`src/rtl/piso_pkg.sv`:
```
// Shared types and sizing helpers for the parallel-in serial-out transmitter.
package piso_pkg;

  typedef enum logic {
    IDLE  = 1'b0,
    SHIFT = 1'b1
  } state_t;

  // Bit counter width, kept at least one bit wide for tiny frames.
  function automatic int cnt_width(input int width);
    return ($clog2(width) < 1) ? 1 : $clog2(width);
  endfunction

endpackage

```
`src/rtl/piso_serializer.sv`:
```
// Framed parallel-in serial-out transmitter: one WIDTH-bit word per frame,
// one bit per clock, gapless back-to-back frames when din_valid is held.
module piso_serializer
  import piso_pkg::*;
#(
  parameter int WIDTH     = 4,
  parameter bit MSB_FIRST = 1'b1
) (
  input  logic             clk,
  input  logic             rst_n,
  input  logic [WIDTH-1:0] din,
  input  logic             din_valid,
  output logic             din_ready,
  output logic             sout,
  output logic             sout_valid,
  output logic             frame_start,
  output logic             frame_end
);

  localparam int CW = cnt_width(WIDTH);
  localparam logic [CW-1:0] LAST_CNT = CW'(WIDTH - 1);

  state_t           r_state;
  state_t           w_state_nxt;
  logic [WIDTH-1:0] r_shreg;
  logic [WIDTH-1:0] w_shreg_nxt;
  logic [CW-1:0]    r_cnt;
  logic [CW-1:0]    w_cnt_nxt;
  logic             w_last;
  logic             w_accept;

  // Handshake: a word transfers on a rising edge where din_valid && din_ready.
  // din_ready depends only on registered state, so it is high in IDLE and
  // during the final bit of a frame, which lets the next word follow gaplessly.
  assign w_last    = (r_state == SHIFT) && (r_cnt == LAST_CNT);
  assign din_ready = (r_state == IDLE) || w_last;
  assign w_accept  = din_valid && din_ready;

  always_comb begin
    w_state_nxt = r_state;
    w_shreg_nxt = r_shreg;
    w_cnt_nxt   = r_cnt;
    if (w_accept) begin
      w_state_nxt = SHIFT;
      w_shreg_nxt = din;
      w_cnt_nxt   = '0;
    end else if (r_state == SHIFT) begin
      if (w_last) begin
        w_state_nxt = IDLE;
      end else begin
        w_cnt_nxt = r_cnt + CW'(1);
        if (MSB_FIRST) begin
          w_shreg_nxt = {r_shreg[WIDTH-2:0], 1'b0};
        end else begin
          w_shreg_nxt = {1'b0, r_shreg[WIDTH-1:1]};
        end
      end
    end
  end

  always_ff @(posedge clk or negedge rst_n) begin
    if (!rst_n) begin
      r_state <= IDLE;
      r_shreg <= '0;
      r_cnt   <= '0;
    end else begin
      r_state <= w_state_nxt;
      r_shreg <= w_shreg_nxt;
      r_cnt   <= w_cnt_nxt;
    end
  end

  // Outputs decode registers only; the shift register may hold stale bits in IDLE.
  assign sout_valid  = (r_state == SHIFT);
  assign sout        = sout_valid && (MSB_FIRST ? r_shreg[WIDTH-1] : r_shreg[0]);
  assign frame_start = sout_valid && (r_cnt == '0);
  assign frame_end   = w_last;

endmodule

```
`config.mk`:
```
export PLATFORM = ihp-sg13g2
export DESIGN_NAME = piso_serializer
export DESIGN_NICKNAME = d
export VERILOG_FILES = /design/src/rtl/piso_pkg.sv /design/src/rtl/piso_serializer.sv
export SDC_FILE = /design/constraint.sdc
export NUM_CORES = 1
export LEC_CHECK = 0
export BUFFER_PORTS_ARGS = -buffer_cell sg13g2_buf_2
export CAP_MARGIN = 5
export CORE_AREA = 18 18 81 84
export CTS_CLUSTER_SIZE = 5
export DETAILED_ROUTE_END_ITERATION = 12
export DIE_AREA = 0 0 99 102
export MAX_ROUTING_LAYER = Metal4
export PLACE_DENSITY = 0.35
export SKIP_CTS_REPAIR_TIMING = 1
export SLEW_MARGIN = 10
export SYNTH_ARGS = -nofsm -noshare
export SYNTH_HDL_FRONTEND = slang
export SYNTH_SLANG_ARGS = --single-unit
```
`constraint.sdc`:
```
create_clock -name clk -period 0.8 [get_ports clk]
set_input_delay 0.12 -clock clk [delete_from_list [all_inputs] [get_ports clk]]
set_output_delay 0.12 -clock clk [all_outputs]
set_load 0.02 [all_outputs]
```
; Yosys cells after proc, flatten, opt, wreduce, memory -nomap -nowiden
; Cells that the tools add are included.
[word_totals]
reg_bits = 7
input_bits = 7
out_inout_bits = 5
wordCells = 24
[op_classes]
add_sub_neg = 1
n_eq_ne = 2
mux = 9
bitwise_logic = 1
reduce_logical = 8
[op_table]
columns = op, count
row1 = 2-to-1 mux 4 bit, 3
row2 = 2-to-1 mux 2 bit, 3
row3 = logical AND 1 bit, 4
row4 = 2-to-1 mux 1 bit, 3
row5 = "adder 2 x 1 -> 2 bit, second input constant", 1
row6 = "equality test 2 bit, second input constant", 1
row7 = logical NOT 2 bit, 1
row8 = "inequality test 2 x 1 -> 1 bit, second input constant", 1
row9 = AND reduction 2 bit, 1
row10 = nonzero test 2 bit, 1
row11 = logical OR 1 bit, 1
row12 = NOT 1 bit, 1

; Longest topological paths before layout
; Gate-level depths: netlist of run 1.
[logic_depth]
word_depth = 6
mapped_depth = 3
depth_no_buf = 3

; Worst setup path after synthesis of run 1
; OpenSTA, ideal clock, no wires.
[synth_path]
path_kind = register to register
start = register r_state, in the netlist sout_valid
end = register r_shreg[1]
setup_ps = 118
arrival_ps = 599
required_time_ps = 682
path_slack_ps = 83
path_stages_with_launch = 3
n_path_buf = 0
synth_period_minus_slack_ps = 717
path_cell_list = dfrbpq_1 -> nand2_2 -> mux2_1
[synth_via]
elab_chain_len = 5
elab_cells_between_ends = 8
classes_between = 1 x eq/ne / 1 x mux / 1 x bitwise / 5 x reduce/logical
[synth_rtl]
columns = element, line
row1 = start: declaration, piso_serializer.sv:23  ; state_t r_state;
row2 = start signal: assignment, piso_serializer.sv:67  ; r_state <= w_state_nxt;
row3 = logical AND 1 bit / NOT 1 bit (equally long branches), "piso_serializer.sv:35, piso_serializer.sv:36"
row4 = logical OR 1 bit (*), piso_serializer.sv:36  ; assign din_ready = (r_state == IDLE) || w_last;
row5 = net din_ready, piso_serializer.sv:13  ; output logic din_ready,
row6 = logical AND 1 bit (*), piso_serializer.sv:37  ; assign w_accept = din_valid && din_ready;
row7 = inequality test 2 x 1 -> 1 bit (no line) / nonzero test 2 bit (equally long branches), -
row8 = AND reduction 2 bit (no line), -
row9 = end signal: assignment, piso_serializer.sv:68  ; r_shreg <= w_shreg_nxt;
row10 = end: declaration, piso_serializer.sv:25  ; logic [WIDTH-1:0] r_shreg;
; Mark *: on every way through the listed nets, which the timed path passes. The rest lies on a longest branch.
; A chain may end at the register's enable or synchronous reset.

; Final worst setup path of run 1
[layout_path]
start = register r_state, in the netlist sout_valid
end = output sout
[layout_via]
elab_chain_len = 1
[layout_rtl]
columns = element, line
row1 = logical AND 1 bit, piso_serializer.sv:75  ; assign sout = sout_valid && (MSB_FIRST ? r_shreg[WIDTH-1] : r_shreg[0]);
row2 = end: declaration, piso_serializer.sv:14  ; output logic sout,
; No other way between the ends.

==> results of run 1 <==
[sequential cells by signal, indices dropped and copies added, names as in the netlist]
register	cells
sout_valid	1
r_cnt	2
r_shreg	4
[Yosys cell counts]
library cell,number
sg13g2_a22oi_1,2
sg13g2_and2_1,1
sg13g2_dfrbpq_1,7
sg13g2_inv_1,3
sg13g2_mux2_1,6
sg13g2_nand2_1,3
sg13g2_nand2_2,2
sg13g2_nand2b_1,1
sg13g2_nand3_1,1
sg13g2_nor2_1,2
sg13g2_o21ai_1,1
sg13g2_xor2_1,1
[through the flow]
step | instances | cell area, µm² | hold WS, ps | TNS [ps]
after global routing | 49 | 769 | 155 | -9.19
final | 49 | 769 | 151 | 0
after floorplan | 30 | 599 | 217 | 0
after global placement | 42 | 706 | 302 | 0
after detailed placement | 42 | 706 | 292 | 0
after CTS | 46 | 738 | 148 | -25.5
[worst register-to-register path: stages, from the launching register on]
cell,delay (ps)
sg13g2_dfrbpq_1,200
sg13g2_buf_1,130
sg13g2_xor2_1,130
sg13g2_a22oi_1,80
sg13g2_inv_1,40
[worst paths after layout]
kind                                               end  slack, ps  depth (start not counted)
worst min register to register  r_shreg[0]$_DFFE_PN0P_        300                          2
worst max register to register    r_cnt[1]$_DFFE_PN0P_        120                          4
min in group asynchronous       r_shreg[2]$_DFFE_PN0P_        220                          1
max in group asynchronous         r_cnt[0]$_DFFE_PN0P_        550                          1
worst max-delay path                              sout         60                          3
worst min-delay path            r_shreg[0]$_DFFE_PN0P_        150                          3
[layer usage]
layer	share of wire, %	up-vias	routed length [µm]	global-route usage [%]
Metal5	0	-	0	-
Metal4	0	0	0	0
Metal2	62	102	743	5.31
Metal3	38	0	449	2.45
Metal1	-	143	-	-
[power groups by stage]
stage               Combinational, W  Sequential [W]  Clock (W)
global route                0.000598        0.000768   0.000172
floorplan                   0.000318        0.000758          0
finish                      0.000533        0.000754   0.000151
CTS                         0.000503        0.000754   0.000157
detailed placement          0.000496        0.000758          0
global placement            0.000502        0.000762          0
[cells by family after synthesis]
kind of cell | count (synthesis)
buffers and inverters | 3
xor gates and xnor gates | 1
muxes | 6
AOI/OAI and AO/OA | 3
DFF | 7
and+or+nand+nor | 10
[layout by cell type, fill, tap and decap left out, drive strengths merged]
cell | Yosys | final
a22oi | 2 | 2
nand2b | 1 | 1
dfrbpq | 7 | 7
inv | 3 | 4
o21ai | 1 | 1
xor2 | 1 | 1
nor2 | 2 | 2
mux2 | 6 | 6
buf | 0 | 18
and2 | 1 | 1
nand2 | 5 | 5
nand3 | 1 | 1
[area by class of cell]
type | instances | area (µm²)
clock buffers | 3 | 27.2
clock inverters | 1 | 5.44
repair buffers | 15 | 131
multi-input cells | 20 | 243
inverters | 3 | 16.3
fillers | 299 | 3240
flip-flops and latches | 7 | 347
==> out/summary.md, run 1 <==
The flow ran to the end, and the final reports show no timing, DRC or antenna violations. Static timing analysis puts the maximum clock frequency at 1350 MHz. Setup repair after global routing could not meet its margin everywhere.

The logs give 0 for the count of final max-slew check failures and 145 ps for the worst slack after detailed placement. After synthesis, the share of cell area in mux cells is 18.2%. Headroom to the max-slew limit came out at 95.6%. Clock-pin slew was measured on the worst setup and hold paths at 40 ps. By area, the combinational part of the netlist is dominated by multiplexers. The power per standard cell area is 1870 nW/µm², and the final worst setup slack is 57.4 ps.

Of the total power, combinational logic draws 37.1%. Synthesis inferred 7 register bits. The launch point of the critical path was sout_valid$_DFF_PN0_. In this run the biggest area consumer among cell types represents 57.3% of the synthesized area. The tools report the maximum count of clock buffers along a single path as 2. The critical path in this run is classified as reg -> out. The region available for standard cell placement spans 4010 µm².

The number of I/O port buffers works out to 11. At the end of the flow the core is filled with cells to 19.2%. Average cell area after synthesis: 20.0 µm². The post-layout minimum cycle time came out at 743 ps. The congestion estimate from routability-driven global placement came to 0.545. The leakage dissipation is 203 nW, and the relative contribution of the clock network to total power is 10.5%. For this run, the slowest stage of the critical path takes 220 ps. The global-route wire length before repair came out at 1860 µm.

Highest-delay cell along the critical path: sg13g2_dfrbpq_2. Initial cell density of the core: 14.9%. The die covers 10,100 µm². At the pin with the least slew margin, the transition time is 110 ps. Summing the areas of all and, or, nand and nor instances in the mapped netlist gives 14.2% of the synthesized area. In this run the most critical hold path is launched from din[0]. The signal on the critical path passes through buf_2 -> and2_1 -> buf_2. The tools report the net count reported at finish as 57. The vertical die dimension was 102 µm. The share of layout cells above drive strength 1 was 40.8%; the cell area after synthesis was 599 µm². The insertion delay of the later-clocked pin in the worst-skew pair was 140 ps; the sequential share of power was 52.4%.

The number of nets handed over by synthesis was 37. In this run the worst hold path is classified as in -> reg. The final critical path takes up 92.8% of the cycle. Internal power comes to 0.00103 W.

Entering global routing, the biggest net connects 8 pins. For the number of max-fanout violations in the final report, the log shows 0. For this run, the detailed router's first-pass iteration total came to 2. The endpoint type of the worst setup path was an output pin. The share of the yosys chip area belonging to registers came out at 57.3%. After detailed routing, the total wire length is 1190 µm.

Final count of hold timing violations: 0. In the global route stage, overall resource usage came out at 2.58%. Number of H-tree branching levels: 1. The floorplan has 17 rows. Complex-gate fraction of the synthesized area: 5.14%.

TritonCTS built the clock tree. Global routing finished with a remaining overflow of 0. The required time of the worst setup path is 680 ps, and the detail-routed via count per cell is 5.00. Among the stages of the critical path, the cell type that occurs most often is sg13g2_buf_2.

Sum of buffers and inverters on the critical path: 2. The largest total area in the synthesized netlist belongs to sg13g2_dfrbpq_1. Relative to the synthesized area, the layout overhead comes to 28.5%.

The wire length per cell after detailed routing was 24.3 µm; the post-route antenna net violation count was 0. Sum of net half-perimeters after detailed placement: 948 µm. Setup violations remaining at the end of the flow were counted as 0. Summing over every cut layer, the via total after detailed routing is 245. The kind of start point of the critical path was a flip-flop. Of all nets on the critical path, the largest fanout is 6.

The via count of the first global-routing pass is 276. The tools report the peak supply drop as 0.00950 V. The repair_antennas step left the layout with diodes totalling 0. The chip width was 99 µm. The count of unresolved DRC violations after routing is 0, and the gate count of the mapped netlist is 30. The synthesized netlist contains 12 unique library cells.

The analysis attributes to net switching a power of 0.000406 W. The cell at the root of the clock tree was sg13g2_buf_2. The power consumption is 0.00144 W. The number of placed I/O pins is 12, and the area share of xor/xnor cells in the synthesized design is 2.42%. The launching point of the worst reg2reg path is r_cnt[0]$_DFFE_PN0P_. Across the run, the number of max-cap violations was 0. Sorting the synthesized cells by area gives the leading types as sg13g2_dfrbpq_1 (57%), sg13g2_mux2_1 (18%), sg13g2_nand2_1 (3.6%).

The kind of cell with the highest combined delay along the critical path is flip-flops. Data on the critical path arrives at its endpoint at 620 ps. The number of tap cells inserted is 0. The number of antenna violations at the first check in global routing was 0; the number of DRC violations after detailed-routing iteration 0 was 17. Between clock sinks in the finished design, the worst skew comes to 2.21 ps.

The clock net in this run drives a total of 7 sinks. The clock buffer count from CTS is 3. The total number of yosys warnings is 1, and the switching share of power is 28.2%.
Note: power is estimated with default switching activity, not from simulation.
==> run 2, diff against run 1 <==
==> constraint.sdc (replaced) <==
create_clock -name clk -period 0.9 [get_ports clk]
set_input_delay 0.135 -clock clk [delete_from_list [all_inputs] [get_ports clk]]
set_output_delay 0.135 -clock clk [all_outputs]
set_load 0.02 [all_outputs]
==> out/summary.md, run 2 (synthesis results as in run 1) <==
The number of I/O port buffers came out at 11 (unchanged). Area of the core: 4010 µm² (unchanged). The number of placed I/O pins was 12 (unchanged); the via total after detailed routing was 233 (-4.9%). Cell at the root of the clock tree: sg13g2_buf_2. The tools report the initial cell density of the core as 14.9% (unchanged). The number of maximum-capacitance violations was 0 (unchanged). For the number of H-tree branching levels, the log shows 1 (unchanged).

The number of cells on the worst reg-to-reg path is 3 (-1), and the flip-flop count of the largest register after layout is 4 (unchanged). The share of layout cells above drive strength 1 was 37.8% (-3.0 points). The number of DRC violations after detailed-routing iteration 0 came out at 10 (-7). The library cell used most frequently in the layout, excluding fill and tap cells, is sg13g2_buf_2. Core utilization of the finished layout: 18.3% (-0.91 points). For the peak supply drop, the log shows 0.00834 V (-12%).

For the via count of the first global-routing pass, the log shows 273 (-1.1%). The run gives 0 (unchanged) as the final count of hold timing violations. Post-route antenna net violation count: 0 (unchanged). The number of antenna repair diodes is 0 (unchanged).

In this run the critical register-to-register path is captured at r_shreg[2]$_DFFE_PN0P_. The total overflow reported by the global router is 0 (unchanged), and the worst slew margin relative to its limit is 95.6% (about the same). Dividing the final minimum period by the clock period gives 89.5%. The Metal2 wire length was 677 µm (-8.9%). The run gives 5.12% (-0.19 points) as the Metal2 demand-to-capacity share in global routing.

For the count of unresolved DRC violations after routing, the log shows 0 (unchanged). The type of the most critical hold path is in -> reg. STA classifies the critical path endpoint as an output pin. The vertical die dimension is 102 µm (unchanged). The maximum number of pins on one net before global-route repair was 8 (unchanged); the routed wire length was 1110 µm (-7.0%).

The area growth from synthesis to layout is 22.4%. The run finished with clean final reports. For the total area of sequential cells, the log shows 345 µm² (-0.52%). The row count is 17 (unchanged). The clock buffer count from CTS came out at 3 (unchanged).

The arrival time of data at the critical path endpoint is 670 ps (+50 ps), and the number of max-fanout violations in the final report is 0 (unchanged). More flip-flops sit in one register than any other, and that register is r_shreg. For this design, the slowest cell found on the critical path is sg13g2_dfrbpq_1. The total of endpoints with negative setup slack in the final report is 0 (unchanged). Setup repair after global routing left no endpoint under its margin. The detail-routed via count per cell was 5.18 (+3.6%). The clock transition time at the flip-flop clock pins of the worst setup and hold paths came out at 50 ps (about the same). The path with the worst hold slack has its endpoint at r_shreg[0]$_DFFE_PN0P_.

The worst setup path is of the reg -> out kind. The length of routed Metal4 wiring was 0 µm (unchanged). The global router's overall resource usage is 2.53% (-0.043 points). The count of final max-slew check failures is 0 (unchanged), and the leakage dissipation is 206 nW (+1.2%). STA classifies the critical path startpoint as a flip-flop. The power consumption was 0.00123 W (-15%). TritonCTS built the clock tree.

Number of stages on the worst hold path: 3 (unchanged). The Metal3 track demand over resource is 2.49% (+0.037 points). Most crowded layer after global routing: Metal2.

The number of clock sinks seen by CTS was 7 (unchanged). For the global-route wire length before repair, the log shows 1860 µm (unchanged). The worst hold path begins at din[0]. The slew of the pin with the lowest slew margin came out at 111 ps (+0.942 ps). Timing would allow up to 1240 MHz. Net count reported at finish: 53 (-7.0%). The logs give 0 (unchanged) for the number of antenna violations at the first check in global routing and 760 ps (+80 ps) for the required time of the worst setup path. The cell that appears most often on the critical path is sg13g2_nand2_2. The worst-case register-to-register setup slack is 210 ps (+90 ps). The chip width was 99 µm (unchanged). Leaving out fill and tap cells, the most frequent cells in the layout are sg13g2_buf_2 (14), sg13g2_mux2_1 (6), sg13g2_dfrbpq_1 (6), sg13g2_inv_1 (4), sg13g2_nand2_1 (3). Worst clock skew: 3.58 ps (+1.37 ps).

The power per standard cell area came out at 1680 nW/µm² (-10%). For the number of cells after detailed placement, the log shows 41 (-2.4%). The number of tap cells inserted is 0 (unchanged), and the area of the die is 10,100 µm² (unchanged). In this run the critical register-to-register path is launched from r_cnt[0]$_DFFE_PN0P_. The fill cell total of the finished layout is 300 (+0.33%), and the post-layout minimum cycle time is 805 ps. The area occupied by multi-input gates was 240 µm² (-1.5%); the final instance count without filler cells was 45 (-8.2%). For the summed negative setup slack over all endpoints, the log shows 0 ps (unchanged). The wire length per cell after detailed routing was 24.6 µm (+1.3%). Walking the worst path, the cells encountered are nand2_2 -> nand2_2 -> buf_2. The tools report the Metal3 layer wire length in the routed design as 431 µm (-4.0%). The run gives 733 µm² (-4.7%) as the final design instance area without fill. For the instance area after placement, the log shows 699 µm² (-1.0%).

The last weighted congestion value of the routability-driven placer came out at 0.546 (+0.11%). The number of search-and-repair iterations in the first detailed-routing pass was 4 (+2); the largest fanout on the critical path was 5 (-1). The delay of the slowest cell on the worst path was 240 ps (+20 ps); the global-route Metal4 utilization was 0% (unchanged). The maximum count of clock buffers along a single path is 2 (unchanged), and the insertion delay of the later-clocked pin in the worst-skew pair is 150 ps (about the same). The tools report the sum of net half-perimeters after detailed placement as 886 µm (-6.6%).
run 2: cell count changes in the layout (fill, tap and decap cells not counted):
cell,before,now
sg13g2_nor2_1,1,2
sg13g2_dfrbpq_1,5,6
sg13g2_dfrbpq_2,2,1
sg13g2_buf_2,15,14
sg13g2_buf_1,3,0
sg13g2_nor2_2,1,0
run 2: layout make-up:
cell class | count | share of cell area (%)
repair buffers | 11 | 13.6
multi-input cells | 20 | 32.7
clock inverters | 1 | 0.743
clock buffers | 3 | 3.71
inverters | 3 | 2.23
flip-flops and latches | 7 | 47.0
run 2: metal layers:
| metal | vias to the layer above | part of all wire (%) |
|---|---|---|
| Metal3 | 0 | 39 |
| Metal5 | - | 0 |
| Metal2 | 97 | 61 |
| Metal1 | 136 | - |
| Metal4 | 0 | 0 |
run 2: worst max path at each step:
stage	start	to	cells after the start
detailed placement	r_cnt[0]$_DFFE_PN0P_	r_shreg[2]$_DFFE_PN0P_	3
finish	r_cnt[0]$_DFFE_PN0P_	din_ready	3
global route	r_cnt[1]$_DFFE_PN0P_	frame_start	3
CTS	sout_valid$_DFF_PN0_	frame_start	3
floorplan	sout_valid$_DFF_PN0_	r_shreg[1]$_DFFE_PN0P_	2
global placement	sout_valid$_DFF_PN0_	frame_start	3
run 2: critical path, delay by kind of cell (launching register included):
kind,cells,cell delay [ps]
buffers and inverters,1,120
DFF,1,240
and+or+nand+nor,2,160
run 2: through the flow:
stage	setup slack, ps	hold WS (ps)
2_1_floorplan	183	232
4_1_cts	48.2	174
6_report	94.6	169
3_5_place_dp	213	291
3_3_place_gp	223	297
5_1_grt	23.8	175
run 2: power by group:
group | switching, W | internal (W) | total (W)
Sequential | 0.0000723 | 0.000604 | 0.000676
Clock | 0.0000736 | 0.0000692 | 0.000143
Combinational | 0.000197 | 0.000212 | 0.000409
Total | 0.000343 | 0.000885 | 0.00123
==> run 3, diff against run 2 <==
--- a/config.mk
+++ b/config.mk
@@ -12,9 +12,8 @@
 export DETAILED_ROUTE_END_ITERATION = 12
 export DIE_AREA = 0 0 99 102
 export MAX_ROUTING_LAYER = Metal4
-export PLACE_DENSITY = 0.35
 export SKIP_CTS_REPAIR_TIMING = 1
-export SLEW_MARGIN = 10
+export SLEW_MARGIN = 20
 export SYNTH_ARGS = -nofsm -noshare
 export SYNTH_HDL_FRONTEND = slang
 export SYNTH_SLANG_ARGS = --single-unit
==> out/summary.md, run 3 (synthesis results as in run 1) <==
The startpoint identified for the worst hold timing path is din[0]. The detail-routed via count per cell came out at 5.58 (+7.7%). The number of tap cells inserted was 0 (unchanged). The chip width is 99 µm (unchanged), and the flip-flop count of the largest register after layout is 4 (unchanged).

The flow ran to the end, and the final reports show no timing, DRC or antenna violations. Number of max-fanout violations in the final report: 0 (unchanged). The power per standard cell area is 1690 nW/µm² (+0.57%).

Switching share of power: 28.3% (+0.38 points). Setup repair after global routing left no endpoint under its margin. The post-route antenna net violation count is 0 (unchanged), and the global-route wire length before repair is 1860 µm (unchanged). The net count reported at finish is 53 (unchanged), and the number of cells on the worst reg-to-reg path is 3 (unchanged). The clock buffer count from CTS is 3 (unchanged), and the count of final max-slew check failures is 0 (unchanged). The run gives 12 (unchanged) as the number of placed I/O pins.

The via total after detailed routing is 251 (+7.7%). The clock transition time at the flip-flop clock pins of the worst setup and hold paths came out at 50 ps (about the same). The last weighted congestion value of the routability-driven placer came out at 0.557 (+2.0%). The number of antenna repair diodes was 0 (unchanged); the post-layout minimum cycle time was 811 ps (+5.16 ps).

The final count of hold timing violations came out at 0 (unchanged). The relative contribution of the clock network to total power was 11.6% (about the same). The portion of the clock cycle consumed by the worst path in the final layout was 90.1% (+0.57 points). In the layout the commonest cells are sg13g2_buf_2 (14), sg13g2_mux2_1 (6), sg13g2_dfrbpq_1 (6), sg13g2_inv_1 (4), sg13g2_nand2_1 (3). For the maximum number of pins on one net before global-route repair, the log shows 8 (unchanged). The number of DRC violations after detailed-routing iteration 0 was 12 (+2).

Number of stages on the worst hold path: 3 (unchanged). For the power consumption, the log shows 0.00124 W (+0.57%). The register with the highest flop count is r_shreg.

Area overhead of the layout relative to synthesis: 22.4% (unchanged). The tools report the required time of the worst setup path as 760 ps (about the same). The largest fanout on the critical path is 5 (unchanged), and the worst slew margin relative to its limit is 95.7% (+0.12 points).

The slew of the pin with the lowest slew margin was 108 ps (-2.94 ps). The arrival time of data at the critical path endpoint is 680 ps (about the same), and the cell-internal power is 0.000885 W (about the same). Number of H-tree branching levels: 1 (unchanged). The area of the die was 10,100 µm² (unchanged). Cell at the root of the clock tree: sg13g2_buf_2. The count of unresolved DRC violations after routing is 0 (unchanged). For the insertion delay of the later-clocked pin in the worst-skew pair, the log shows 150 ps (about the same). The hold path endpoint was r_shreg[0]$_DFFE_PN0P_. The routed wire length came out at 1160 µm (+4.2%). TritonCTS built the clock tree. The share of layout cells above drive strength 1 was 37.8% (unchanged). The vertical die dimension came out at 102 µm (unchanged). The tools report the reg-to-reg endpoint as r_shreg[1]$_DFFE_PN0P_. For the area of the core, the log shows 4010 µm² (unchanged). The total of endpoints with negative setup slack in the final report was 0 (unchanged). STA classifies the critical path endpoint as an output pin. The combinational share of power was 33.3% (about the same). The number of search-and-repair iterations in the first detailed-routing pass was 2 (-2). The maximum count of clock buffers along a single path was 2 (unchanged); the via count of the first global-routing pass was 284 (+4.0%).

The tools report the total overflow reported by the global router as 0 (unchanged). The tools report the switching power as 0.000350 W (+2.0%). The number of clock sinks seen by CTS is 7 (unchanged). The type of the most critical hold path is in -> reg. The initial cell density of the core was 14.9% (unchanged); the maximum clock rate was 1230 MHz (-0.64%).

Number of I/O port buffers: 11 (unchanged). For the leakage dissipation, the log shows 206 nW (+0.19%). The tools report the worst-case register-to-register setup slack as 220 ps (about the same). The launching point of the worst reg2reg path is r_cnt[0]$_DFFE_PN0P_.

The peak supply drop was 0.00596 V (-28%); the number of maximum-capacitance violations was 0 (unchanged). Critical path class: reg -> out. The global router's overall resource usage came out at 2.69% (+0.16 points). Number of antenna violations at the first check in global routing: 0 (unchanged).

The wire length per cell after detailed routing came out at 25.7 µm (+4.2%). The library cell used most frequently in the layout, excluding fill and tap cells, is sg13g2_buf_2. The summed negative setup slack over all endpoints is 0 ps (unchanged). The run gives 2.71 ps (-0.868 ps) as the worst clock skew. The run gives 55.1% (about the same) as the sequential share of power.

The run gives 17 (unchanged) as the row count. STA classifies the critical path startpoint as a flip-flop.
[run 3: cell counts in the layout (fill, tap and decap cells not counted)]
Identical to the previous run, type by type.
[run 3: power groups by stage]
stage | registers (W) | logic [W] | clock network [W]
floorplan | 0.000674 | 0.000283 | 0
global placement | 0.000678 | 0.000415 | 0
detailed placement | 0.000684 | 0.000415 | 0
CTS | 0.000677 | 0.000420 | 0.000150
global route | 0.000695 | 0.000457 | 0.000168
finish | 0.000680 | 0.000412 | 0.000144
[run 3: cell type report]
type | count | area [µm²]
clock buffers | 3 | 27.2
multi-input cells | 20 | 240
inverters | 3 | 16.3
clock inverters | 1 | 5.44
flip-flops and latches | 7 | 345
fillers | 298 | 3280
repair buffers | 11 | 99.8
[run 3: critical path, cell delays in order (launching register included)]
cell and delay [ps]:
sg13g2_dfrbpq_1 240, sg13g2_nand2_2 80, sg13g2_nand2_2 80, sg13g2_buf_2 120
[run 3: how the worst max path moves through the flow]
stage                                     from                     end  slack, ps  cells after the start
after CTS                 sout_valid$_DFF_PN0_             frame_start         60                      3
after global placement    r_cnt[0]$_DFFE_PN0P_  r_shreg[1]$_DFFE_PN0P_        240                      3
after global routing      r_cnt[0]$_DFFE_PN0P_               din_ready          9                      3
final                     r_cnt[0]$_DFFE_PN0P_               din_ready         90                      3
after detailed placement  r_cnt[0]$_DFFE_PN0P_  r_shreg[1]$_DFFE_PN0P_        220                      3
after floorplan           sout_valid$_DFF_PN0_  r_shreg[1]$_DFFE_PN0P_        180                      2
[run 3: stage by stage]
stage | instance area, µm² | hold slack, ps | std cells | util (%) | setup slack, ps
after CTS | 731 | 166 | 45 | 18.2 | 56.7
after floorplan | 599 | 232 | 30 | - | 183
final | 733 | 166 | 45 | 18.3 | 89.4
after detailed placement | 699 | 308 | 41 | 17.4 | 218
after global routing | 733 | 170 | 45 | 18.3 | 9.22
after global placement | 699 | 294 | 41 | 17.4 | 237
[run 3: metal layers]
layer | wire [µm] | global-route usage, %
Metal5 | 0 | -
Metal4 | 0 | 0
Metal3 | 538 | 3.46
Metal2 | 618 | 4.42
